==> src/rtl/hex_display_pkg.sv <==
// Shared constants for the hex display scanner: segment decode table and
// the all-off codes for the active-low anode and segment drives.
package hex_display_pkg;

    typedef logic [1:0] digit_t;

    localparam digit_t     LAST_DIGIT = 2'd3;
    localparam logic [6:0] SEG_OFF    = 7'h7F;
    localparam logic [3:0] AN_OFF     = 4'hF;

    // Active-low {g,f,e,d,c,b,a}; element 0 is the rightmost entry.
    localparam logic [15:0][6:0] SEG_LUT = {
        7'h0E, 7'h06, 7'h21, 7'h46, 7'h03, 7'h08, 7'h10, 7'h00,
        7'h78, 7'h02, 7'h12, 7'h19, 7'h30, 7'h24, 7'h79, 7'h40
    };

    function automatic logic [6:0] seg_decode(input logic [3:0] nib);
        return SEG_LUT[nib];
    endfunction

endpackage

==> src/rtl/hex_display_scanner.sv <==
// Time-multiplexed 4-digit seven-segment driver. The display word is
// snapshotted once per frame so digits never tear on mid-frame writes.
module hex_display_scanner
    import hex_display_pkg::*;
#(
    parameter int TICKS_PER_DIGIT = 100000,
    parameter int BLANK_CYCLES    = 1000,
    parameter bit BLANK_LEADING   = 1'b0
) (
    input  logic        clk,
    input  logic        reset,
    input  logic [15:0] hex,
    output logic [3:0]  an,
    output logic [6:0]  seg,
    output logic        frame_tick
);

    localparam int CNT_W = (TICKS_PER_DIGIT > 2) ? $clog2(TICKS_PER_DIGIT) : 1;
    localparam logic [CNT_W-1:0] CNT_MAX   = CNT_W'(TICKS_PER_DIGIT - 1);
    localparam logic [CNT_W:0]   BLANK_END = (CNT_W + 1)'(BLANK_CYCLES);

    logic [CNT_W-1:0] cnt;
    digit_t           digit;
    logic [15:0]      snap;
    logic             load_pend;

    logic             lead_zero;
    logic             slot_blank;
    logic [3:0]       nibble;
    logic [3:0]       an_nxt;
    logic [6:0]       seg_nxt;

    // Upper digits whose nibble and everything above it are zero go dark.
    always_comb begin
        lead_zero = 1'b0;
        if (BLANK_LEADING) begin
            case (digit)
                2'd1:    lead_zero = (snap[15:4]  == 12'h000);
                2'd2:    lead_zero = (snap[15:8]  == 8'h00);
                2'd3:    lead_zero = (snap[15:12] == 4'h0);
                default: lead_zero = 1'b0;
            endcase
        end
    end

    always_comb begin
        nibble     = snap[{digit, 2'b00} +: 4];
        slot_blank = ({1'b0, cnt} < BLANK_END) || lead_zero;
        an_nxt     = AN_OFF;
        seg_nxt    = SEG_OFF;
        if (!slot_blank) begin
            an_nxt  = ~(4'b0001 << digit);
            seg_nxt = seg_decode(nibble);
        end
    end

    always_ff @(posedge clk) begin
        if (reset) begin
            cnt        <= '0;
            digit      <= '0;
            snap       <= '0;
            load_pend  <= 1'b1;
            an         <= AN_OFF;
            seg        <= SEG_OFF;
            frame_tick <= 1'b0;
        end else begin
            if (load_pend) begin
                snap      <= hex;
                load_pend <= 1'b0;
            end
            if (cnt == CNT_MAX) begin
                cnt   <= '0;
                digit <= digit + 2'd1;
                // Arm the next snapshot so it lands on the frame's first cycle.
                if (digit == LAST_DIGIT)
                    load_pend <= 1'b1;
            end else begin
                cnt <= cnt + 1'b1;
            end
            frame_tick <= load_pend;
            an         <= an_nxt;
            seg        <= seg_nxt;
        end
    end

endmodule

==> config.mk <==
export PLATFORM = ihp-sg13g2
export DESIGN_NAME = hex_display_scanner
export DESIGN_NICKNAME = d
export VERILOG_FILES = /design/src/rtl/hex_display_pkg.sv /design/src/rtl/hex_display_scanner.sv
export SDC_FILE = /design/constraint.sdc
export NUM_CORES = 1
export LEC_CHECK = 0
export BUFFER_PORTS_ARGS = -buffer_cell sg13g2_buf_4
export CELL_PAD_IN_SITES_DETAIL_PLACEMENT = 1
export CELL_PAD_IN_SITES_GLOBAL_PLACEMENT = 1
export CORE_MARGIN = 35
export CORE_UTILIZATION = 40
export CTS_BUF_LIST = sg13g2_buf_16
export CTS_CLUSTER_DIAMETER = 80
export CTS_CLUSTER_SIZE = 5
export DETAILED_ROUTE_END_ITERATION = 8
export HOLD_SLACK_MARGIN = 0.1
export PLACE_DENSITY = 0.74
export SYNTH_ARGS = -nofsm -noshare
export SYNTH_HDL_FRONTEND = slang
export SYNTH_SLANG_ARGS = --single-unit
==> constraint.sdc <==
create_clock -name clk -period 1.72 [get_ports clk]
set_clock_uncertainty 0.15 [all_clocks]
set_input_delay 0.344 -clock clk [delete_from_list [all_inputs] [get_ports clk]]
set_output_delay 0.344 -clock clk [all_outputs]
set_load 0.01 [all_outputs]
### Word level (Yosys, flattened, before mapping)

Memories as Yosys holds them, arrays and structs flattened. A register that Yosys moved wholly into a read port is not among the register bits.
Cells that the tools add are included.

* word-level logic and storage cells: 19
* bits of input ports: 18
* register bits: 41
* output and inout port bits: 12
* memories: 1
* ROM bits: 112

Memories
* (no name shown): words 16, width 7, rd ports 1, clocked after memory_dff 1, write ports 0, line hex_display_pkg.sv:18 `return SEG_LUT[nib];`

* mux-type cells: 2
* bitwise operators: 1
* $lt $le $gt $ge: 1
* add/subtract/negate cells: 2
* reductions and logical operators: 2
* equal/unequal tests: 2
* shift operators: 2

Operators with widths (number)
* adder 17 x 1 -> 17 bit (second input constant): 1
* == test 17 bit (second input constant): 1
* less-than comparator 17 x 10 -> 1 bit (second input constant): 1
* variable part select 16 x 5 -> 4 bit: 1
* NOT 4 bit: 1
* OR reduction 2 bit: 2
* << shifter 1 x 2 -> 4 bit (first input constant): 1
* adder 2 x 1 -> 2 bit (second input constant): 1
* == test 2 bit (second input constant): 1
* two-way mux 1 bit: 2

### Logic depth before layout (Yosys ltp)

Gate-level depths: netlist of the first run.

* word-level depth: 3
* depth in mapped cells: 7
* gate-level depth less buffers: 5

### Least setup slack after synthesis of the first run

No wires, ideal clock.

* path type: register to register
* from: reg cnt[0]
* to: reg cnt[15]
* arrival: 1044 ps
* path buffers: 0
* period minus slack after synthesis: 1314 ps
* path slack: 406 ps
* cell stages (with the launch flop): 6
* library setup time: 120 ps
* required time: 1450 ps
* path through: dfrbpq_1 -> nand4_1 -> nor4_2 -> nand4_1 -> xor2_1 -> nor2_2

* word-level cells in the longest chain between the ends: 2
* elaborated cells between the ends (all ways): 3
* classes of those cells: add/sub (1); eq/ne (1); reduce/logical (1)

Ends and longest elaborated chain
* start, declared: line hex_display_scanner.sv:22 `logic [CNT_W-1:0] cnt;`
* start signal, assigned: line hex_display_scanner.sv:78 `cnt <= cnt + 1'b1;`
* parallel branches: the longest is 2 deep, another holds adder 17 x 1 -> 17 bit

Parallel ways; which one is timed is not known.
A chain may end at the register's enable or synchronous reset.

### Final worst setup path of the first run

* from: reg cnt[0]
* to: reg cnt[8]

Same word-level chain as after synthesis.

==> results.sh, run 1 <==
export IMPL_status="complete, no violations"
export IMPL_holdBufCountCts=0
export IMPL_cts_root_buffer="buf_16"
export IMPL_cts_sinks=48
export IMPL_ant_nets=0
export IMPL_hold_viol_final=0
export IMPL_power_density_nw_per_um2=506
export IMPL_ctsHtreeMaxLevel=3
export IMPL_fanout_violations=0
export IMPL_grt_pass1_vias=1790
export IMPL_fin_util_pct=53.3
export IMPL_ys_types=30
export IMPL_core_area_um2=10000
export IMPL_synth_seq_cells=48
export IMPL_yosys_warnings=1
export IMPL_grt_use_total_pct=3.39
export IMPL_antenna_cells=0
export IMPL_first_pass_iters=4
export IMPL_clock_path_buffers=2
export IMPL_wl_um=6970
export IMPL_timing_setup_tns_ns=0
export IMPL_p_leak_nw=299
export IMPL_tap_cells=0
export IMPL_wl_per_cell_um=22.0
export IMPL_slew_headroom_pct=88.4
export IMPL_cp_arrival_ns=1.40
export IMPL_ys_seq_area_share_pct=56.2
export IMPL_die_area_um2=29700
export IMPL_antenna_found_initial=0
export IMPL_rsz0062_at_grt="no"
export IMPL_endpoint_kind="register"
export IMPL_yosys_area_top_type="dfrbpq_1"
export IMPL_port_buffers=29
export IMPL_synthesis_area_um2=4190
export IMPL_hpwl_um=5500
export IMPL_cts_tree="done"
export IMPL_timing_fmax_ghz=0.663
export IMPL_nNetsFinal=337
export IMPL_drc=0
export IMPL_drv_slew=0
export IMPL_via_count=1633
export IMPL_hold_ws_ns=0.152
export IMPL_cts_resized=0
export IMPL_crit_path_start_kind="register"
export IMPL_final_cells=317
export IMPL_cts_setup_buffers=0
export IMPL_holdCritPathClass="register to register"
export IMPL_grt_max_degree=9
export IMPL_final_min_clock_period_ns=1.51
export IMPL_critPathMaxFanout=8
export IMPL_cts_buffers=9
export IMPL_synth_cells=229
export IMPL_clk_pin_slew_worst_paths_ns=0.02
export IMPL_via_per_inst=5.15
export IMPL_place_congestion=0.488
export IMPL_grt_overflow=0
export IMPL_die_w_um=172
export IMPL_die_y_um=172
export IMPL_vdd_ir_drop_worst_v=0.00441
export IMPL_worst_pin_slew_ns=0.290
export IMPL_grt_pass1_wl_um=11200
export IMPL_start_util_pct=41.7
export IMPL_ioPinCount=30
export IMPL_cp_required_ns=1.61
export IMPL_finalCritPeriodShare_pct=87.7
export IMPL_synth_area_leaders="dfrbpq_1 (56%), nand2_1 (4.9%), nand2b_1 (4.1%), a21oi_1 (3.9%), mux4_1 (3.6%)"
export IMPL_placedCellCount=308
export IMPL_max_cap_violations=0
export IMPL_syn_mean_instance_area_um2=18.3
export IMPL_synth_top_cell_area_share_pct=56.2
export IMPL_drive_gt1_share_pct=13.9
export IMPL_worstSkewPairLatency_ns=0.16
export IMPL_num_rows=26
export IMPL_worstSetupPathType="register to register"
export IMPL_finalSetupViolCount=0
export IMPL_fin_total_pwr_mw=2.71
export IMPL_drtIter0Drc=66
export IMPL_area_delta_synth_final_pct=27.8
## routing by layer
| layer | wire [µm] | share of wire (%) | global-route usage [%] |
|---|---|---|---|
| Metal2 | 3860 | 55 | 8.79 |
| Metal3 | 3020 | 43 | 5.17 |
| Metal4 | 84 | 1.2 | 0 |
| Metal5 | 5 | 0.072 | 0 |
## kinds of logic after synthesis
group	Yosys count	share of synthesized area (%)
and+or+nand+nor	114	24.4
DFF	48	56.2
AOI/OAI and AO/OA	27	6.15
xor gates and xnor gates	18	6.24
buffers and inverters	17	3.29
muxes	4	3.64
other	1	0.173
## cell usage after synthesis
master	instances
a21o_1	2
a21oi_1	18
a21oi_2	1
and2_1	4
and4_1	1
buf_1	6
buf_2	2
buf_4	1
buf_8	1
dfrbpq_1	48
inv_1	7
mux4_1	4
nand2_1	28
nand2b_1	19
nand3_1	15
nand3b_1	1
nand4_1	7
nor2_1	21
nor2_2	2
nor2b_1	4
nor3_1	2
nor4_1	1
nor4_2	3
o21ai_1	6
or2_1	4
or3_1	1
or4_1	1
tiehi	1
xnor2_1	10
xor2_1	8
## stage by stage
stage	area [µm²]	worst slack, ns
floorplan	4530	0.406
CTS	5350	0.220
detailed placement	4940	0.230
finish	5350	0.211
global placement	4940	0.285
global route	5350	0.0950
## cell type report
class                      count  area [µm²]
clock buffer                   9         408
inverter                       7        38.1
timing repair buffer          42         515
tie                           48         348
sequential                    48        2350
multi-input combinational    163        1690
fill                         644        4700
## report_power, final
part | switching [mW] | total (mW) | internal (mW)
Combinational | 0.0549 | 0.105 | 0.0506
Clock | 0.326 | 1.09 | 0.759
Sequential | 0.0123 | 1.52 | 1.51
## cell usage in the layout, fill, tap and decap left out, types with 6 or more instances in the layout
cell type / netlist / routed
a21oi_1: 18 / 18
xor2_1: 8 / 8
buf_16: 0 / 9
nand4_1: 7 / 7
o21ai_1: 6 / 6
tiehi: 1 / 48
nand3_1: 15 / 15
nand2b_1: 19 / 19
dfrbpq_1: 48 / 48
nand2_1: 28 / 28
xnor2_1: 10 / 10
buf_1: 6 / 13
buf_4: 1 / 29
inv_1: 7 / 7
nor2_1: 21 / 21
## path summary, 6_finish.rpt
check | from | end | slack, ns | cells after the start
setup / recovery | cnt[0] | cnt[8] | 0.21 | 5
hold / removal | snap[5] | snap[5] | 0.15 | 2
hold reg to reg | snap[5] | snap[5] | 0.15 | 2
setup reg to reg | cnt[0] | cnt[8] | 0.21 | 5
## sequential cells by signal, summed over array words and instances, names as in the netlist
name        count
an              4
snap           16
load_pend       1
digit           2
cnt            17
seg             7
frame_tick      1
## critical path, stage by stage, from the launching register on
cell	delay (ns)
dfrbpq_1	0.23
nand4_1	0.27
nor4_2	0.30
or2_1	0.17
buf_1	0.20
nor2_1	0.07
No activity file was read; power rests on OpenSTA's default activity.
==> run 2, diff against run 1 <==
Settings changed: CORE_ASPECT_RATIO set to 0.75.
==> run 2 against run 1 <==
Compared with the run above:
- count of clock-buffer cells in the layout stayed put
- sequential share of layout area is 0.12 points lower
- global-route usage hardly changed
- die area is 0.50% higher
- worst setup slack worse by 0.050 ns
- final area is 0.27% higher
- largest power group unchanged
- highest routed layer is now Metal4
==> results.sh, run 2 (same netlist as run 1, synthesis figures left out) <==
export IMPL_status="complete, no violations"
export IMPL_via_count=1691
export IMPL_fanout_violations=0
export IMPL_multiInputGateArea_um2=1690
export IMPL_fin_util_pct=54.7
export IMPL_ioPinCount=30
export IMPL_cts_root_buffer="buf_16"
export IMPL_grt_pass1_vias=1955
export IMPL_core_area_um2=9820
export IMPL_p_comb_share_pct=4.0
export IMPL_die_y_um=159
export IMPL_via_per_inst=5.30
export IMPL_worst_pin_slew_ns=0.311
export IMPL_routed_wl_metal4_um=78
export IMPL_drtIter0Drc=133
export IMPL_p_leak_nw=281
export IMPL_hold_viol_final=0
export IMPL_tap_cells=0
export IMPL_cts_sinks=48
export IMPL_ctsHtreeMaxLevel=3
export IMPL_num_rows=22
export IMPL_cts_setup_buffers=0
export IMPL_die_area_um2=29800
export IMPL_antenna_cells=0
export IMPL_clk_pin_slew_worst_paths_ns=0.02
export IMPL_dr_wl_metal3_um=3680
export IMPL_nNetsFinal=339
export IMPL_crit_path_start_kind="register"
export IMPL_cp_required_ns=1.61
export IMPL_cts_resized=0
export IMPL_grt_use_total_pct=3.40
export IMPL_drc=0
export IMPL_hold_ws_ns=0.151
export IMPL_port_buffers=29
export IMPL_worstSetupPathType="register to register"
export IMPL_endpoint_kind="register"
export IMPL_reg_largest_list="cnt (17), snap (16), seg (7)"
export IMPL_slew_headroom_pct=87.6
export IMPL_top_register="cnt"
export IMPL_die_w_um=188
export IMPL_timing_setup_tns_ns=0
export IMPL_grt_pass1_wl_um=11700
export IMPL_grt_max_degree=9
export IMPL_p_switching_mw=0.383
export IMPL_drv_slew=0
export IMPL_final_cells=319
export IMPL_timing_fmax_ghz=0.641
export IMPL_drive_gt1_share_pct=13.8
export IMPL_critPathMaxFanout=8
export IMPL_max_cap_violations=0
export IMPL_rsz0062_at_grt="no"
export IMPL_area_delta_synth_final_pct=28.2
export IMPL_seq_area_um2=2350
export IMPL_clock_path_buffers=2
export IMPL_finalSetupViolCount=0
export IMPL_p_seq_share_pct=56.2
export IMPL_final_cell_mix="dfrbpq_1 (48), tiehi (48), buf_4 (29)"
export IMPL_holdBufCountCts=0
export IMPL_metal2_length_um=3620
export IMPL_power_density_nw_per_um2=503
export IMPL_cp_arrival_ns=1.45
export IMPL_wl_um=7370
export IMPL_wl_per_cell_um=23.1
export IMPL_p_int_mw=2.32
export IMPL_largest_register_ff_count=17
export IMPL_sw_frac_of_total_pct=14.2
export IMPL_start_util_pct=42.6
export IMPL_cts_tree="done"
export IMPL_worstSkewPairLatency_ns=0.16
export IMPL_pwr_share_clk_pct=39.8
export IMPL_first_pass_iters=4
export IMPL_vdd_ir_drop_worst_v=0.00823
export IMPL_hpwl_um=5770
export IMPL_cts_buffers=9
export IMPL_place_congestion=0.501
export IMPL_antenna_found_initial=0
export IMPL_num_fill_cells=624
export IMPL_holdCritPathClass="register to register"
export IMPL_finalCritPeriodShare_pct=90.6
export IMPL_fin_total_pwr_mw=2.70
export IMPL_ant_nets=0
export IMPL_grt_overflow=0
export IMPL_placedCellCount=310
export IMPL_final_min_clock_period_ns=1.56
## run 2: cell types whose count changed in the layout (fill, tap and decap cells not counted)
cell,previous run,this run
buf_1,13,15
## run 2: cell type report
cell class	count	share of cell area, %
repair buffers	44	9.87
flip-flops and latches	48	43.8
multi-input cells	163	31.5
tie cells	48	6.49
clock buffers	9	7.61
inverters	7	0.710
## run 2: path summary, 6_finish.rpt
path	startpoint	cells past startpoint	slack [ns]	end
setup / recovery	cnt[11]	6	0.16	cnt[5]
hold / removal	snap[8]	2	0.15	snap[8]
setup reg to reg	cnt[11]	6	0.16	cnt[5]
hold reg to reg	snap[8]	2	0.15	snap[8]
## run 2: worst max-delay path: stages, from the launching register on
cell and delay [ns]:
dfrbpq_1 0.20, nor4_2 0.18, nand4_1 0.20, nor4_2 0.28, or2_1 0.16, buf_1 0.19
nor2_1 0.08
## run 2: power by group through the flow
| stage | clock, mW | sequential (mW) | combinational, mW |
|---|---|---|---|
| after floorplan | 0 | 1.53 | 0.0698 |
| after global placement | 0 | 1.53 | 0.103 |
| after detailed placement | 0 | 1.53 | 0.106 |
| after CTS | 1.10 | 1.52 | 0.107 |
| after global routing | 1.13 | 1.52 | 0.122 |
| final | 1.07 | 1.52 | 0.108 |
## run 2: through the flow
| stage | setup slack [ns] | area (µm²) |
|---|---|---|
| 2_1_floorplan | 0.406 | 4530 |
| 3_3_place_gp | 0.204 | 4960 |
| 3_5_place_dp | 0.163 | 4960 |
| 4_1_cts | 0.144 | 5370 |
| 5_1_grt | 0.00596 | 5370 |
| 6_report | 0.161 | 5370 |
## run 2: metal layers
layer	share of wire, %	vias to the layer above	global-route usage [%]
Metal5	0	-	0
Metal4	1.1	0	0
Metal3	50	15	6.41
Metal2	49	735	7.25
Metal1	-	941	-
==> run 3, diff against run 2 <==
Clock period 1.72 ns to 1.9 ns, I/O delays scaled along.
==> run 3 against run 2 <==
Compared with the run above:
- final area is 0.27% lower
- largest cell class unchanged
- first-iteration DRC count is 40% lower
- highest routed layer unchanged
- combinational power is 11% lower
- largest power group unchanged
- global-route usage hardly changed
- power is 9.6% lower
- sequential share of layout area is 0.12 points higher
- final cell count is 0.63% lower
- critical endpoint is now cnt[8]
- hold slack better by 0.0026 ns
- fmax is 3.5% higher
==> results.sh, run 3 (same netlist as run 1, synthesis figures left out) <==
export IMPL_nNetsFinal=337
export IMPL_cts_resized=0
export IMPL_hold_viol_final=0
export IMPL_p_leak_nw=278
export IMPL_place_congestion=0.502
export IMPL_via_count=1670
export IMPL_drtIter0Drc=80
export IMPL_power_density_nw_per_um2=456
export IMPL_finalCritPeriodShare_pct=79.2
export IMPL_grt_pass1_vias=1834
export IMPL_wl_um=7180
export IMPL_timing_fmax_ghz=0.664
export IMPL_holdBufCountCts=0
export IMPL_cts_setup_buffers=0
export IMPL_drive_gt1_share_pct=13.9
export IMPL_status="complete, no violations"
export IMPL_reg_largest_list="cnt (17), snap (16), seg (7)"
export IMPL_sw_frac_of_total_pct=14.1
export IMPL_tap_cells=0
export IMPL_finalSetupViolCount=0
export IMPL_p_int_mw=2.10
export IMPL_grt_max_degree=9
export IMPL_rsz0062_at_grt="no"
export IMPL_p_switching_mw=0.344
export IMPL_ctsHtreeMaxLevel=3
export IMPL_slew_headroom_pct=88.5
export IMPL_clk_pin_slew_worst_paths_ns=0.02
export IMPL_p_comb_share_pct=4.0
export IMPL_p_seq_share_pct=56.3
export IMPL_die_w_um=188
export IMPL_holdCritPathClass="register to register"
export IMPL_hold_ws_ns=0.154
export IMPL_area_delta_synth_final_pct=27.8
export IMPL_final_cell_mix="dfrbpq_1 (48), tiehi (48), buf_4 (29)"
export IMPL_final_min_clock_period_ns=1.51
export IMPL_crit_path_start_kind="register"
export IMPL_r2r_slack_ns=0.39
export IMPL_cts_sinks=48
export IMPL_ioPinCount=30
export IMPL_timing_setup_tns_ns=0
export IMPL_placedCellCount=308
export IMPL_clock_path_buffers=2
export IMPL_top_register="cnt"
export IMPL_rr_startpoint="cnt[1]"
export IMPL_ant_nets=0
export IMPL_hp_start="snap[13]"
export IMPL_endpoint_kind="register"
export IMPL_die_y_um=159
export IMPL_cts_tree="done"
export IMPL_drv_slew=0
export IMPL_holdPathStages=2
export IMPL_via_per_inst=5.27
export IMPL_antenna_found_initial=0
export IMPL_cp_required_ns=1.79
export IMPL_antenna_cells=0
export IMPL_cts_root_buffer="buf_16"
export IMPL_fin_util_pct=54.5
export IMPL_metal2_length_um=3570
export IMPL_routed_wl_metal4_um=44
export IMPL_vdd_ir_drop_worst_v=0.00421
export IMPL_drc=0
export IMPL_r2r_cells=5
export IMPL_pwr_share_clk_pct=39.7
export IMPL_fanout_violations=0
export IMPL_worstSkewPairLatency_ns=0.16
export IMPL_cts_buffers=9
export IMPL_first_pass_iters=4
export IMPL_largest_register_ff_count=17
export IMPL_grt_use_total_pct=3.38
export IMPL_grt_overflow=0
export IMPL_dr_wl_metal3_um=3560
export IMPL_r2r_end="cnt[8]"
export IMPL_core_area_um2=9820
export IMPL_num_rows=22
export IMPL_worstHoldEndpoint="snap[13]"
export IMPL_worstSetupPathType="register to register"
export IMPL_start_util_pct=42.6
export IMPL_max_cap_violations=0
export IMPL_final_cells=317
export IMPL_grt_pass1_wl_um=11200
export IMPL_port_buffers=29
export IMPL_cp_arrival_ns=1.39
export IMPL_wl_per_cell_um=22.6
export IMPL_die_area_um2=29800
export IMPL_hpwl_um=5750
export IMPL_crit_start="cnt[1]"
export IMPL_critPathMaxFanout=8
export IMPL_worst_pin_slew_ns=0.288
run 3: changes by cell type in the layout (fill, tap and decap cells not counted):
cell / previous run / this run
buf_1: 15 / 13
run 3: power groups by stage:
stage	clock, mW	sequential, mW	combinational [mW]
after global placement	0	1.38	0.0929
after floorplan	0	1.38	0.0632
after CTS	0.993	1.38	0.0954
after global routing	1.03	1.38	0.109
after detailed placement	0	1.39	0.0948
final	0.969	1.38	0.0966
run 3: routing by layer:
metal   vias to the layer above  GRT usage (%)  share of wire (%)
Metal5                        -              0                  0
Metal4                        0              0               0.61
Metal3                        6           6.21                 50
Metal2                      725           7.41                 50
Metal1                      939              -                  -
run 3: final cells by class:
class / count / area [µm²]
multi-input combinational: 163 / 1690
fill: 649 / 4470
tie: 48 / 348
clock buffer: 9 / 408
inverter: 7 / 38.1
sequential: 48 / 2350
timing repair buffer: 42 / 515
run 3: stage by stage:
step,area (µm²),power (mW),setup WS [ns]
2_1_floorplan,4530,1.44,0.586
4_1_cts,5350,2.46,0.350
3_3_place_gp,4940,1.48,0.398
5_1_grt,5350,2.51,0.261
3_5_place_dp,4940,1.48,0.363
6_report,5350,2.44,0.394
run 3: worst max path at each step:
| stage | slack, ns | endpoint |
|---|---|---|
| floorplan | 0.59 | cnt[15] |
| global placement | 0.40 | cnt[8] |
| detailed placement | 0.36 | cnt[8] |
| CTS | 0.35 | cnt[8] |
| global route | 0.26 | cnt[6] |
| finish | 0.39 | cnt[8] |
run 3: critical path, cell delays in order (launching register included):
cell      delay [ns]
dfrbpq_1        0.22
nand4_1         0.29
nor4_2          0.31
or2_1           0.15
buf_1           0.18
nor2_1          0.07
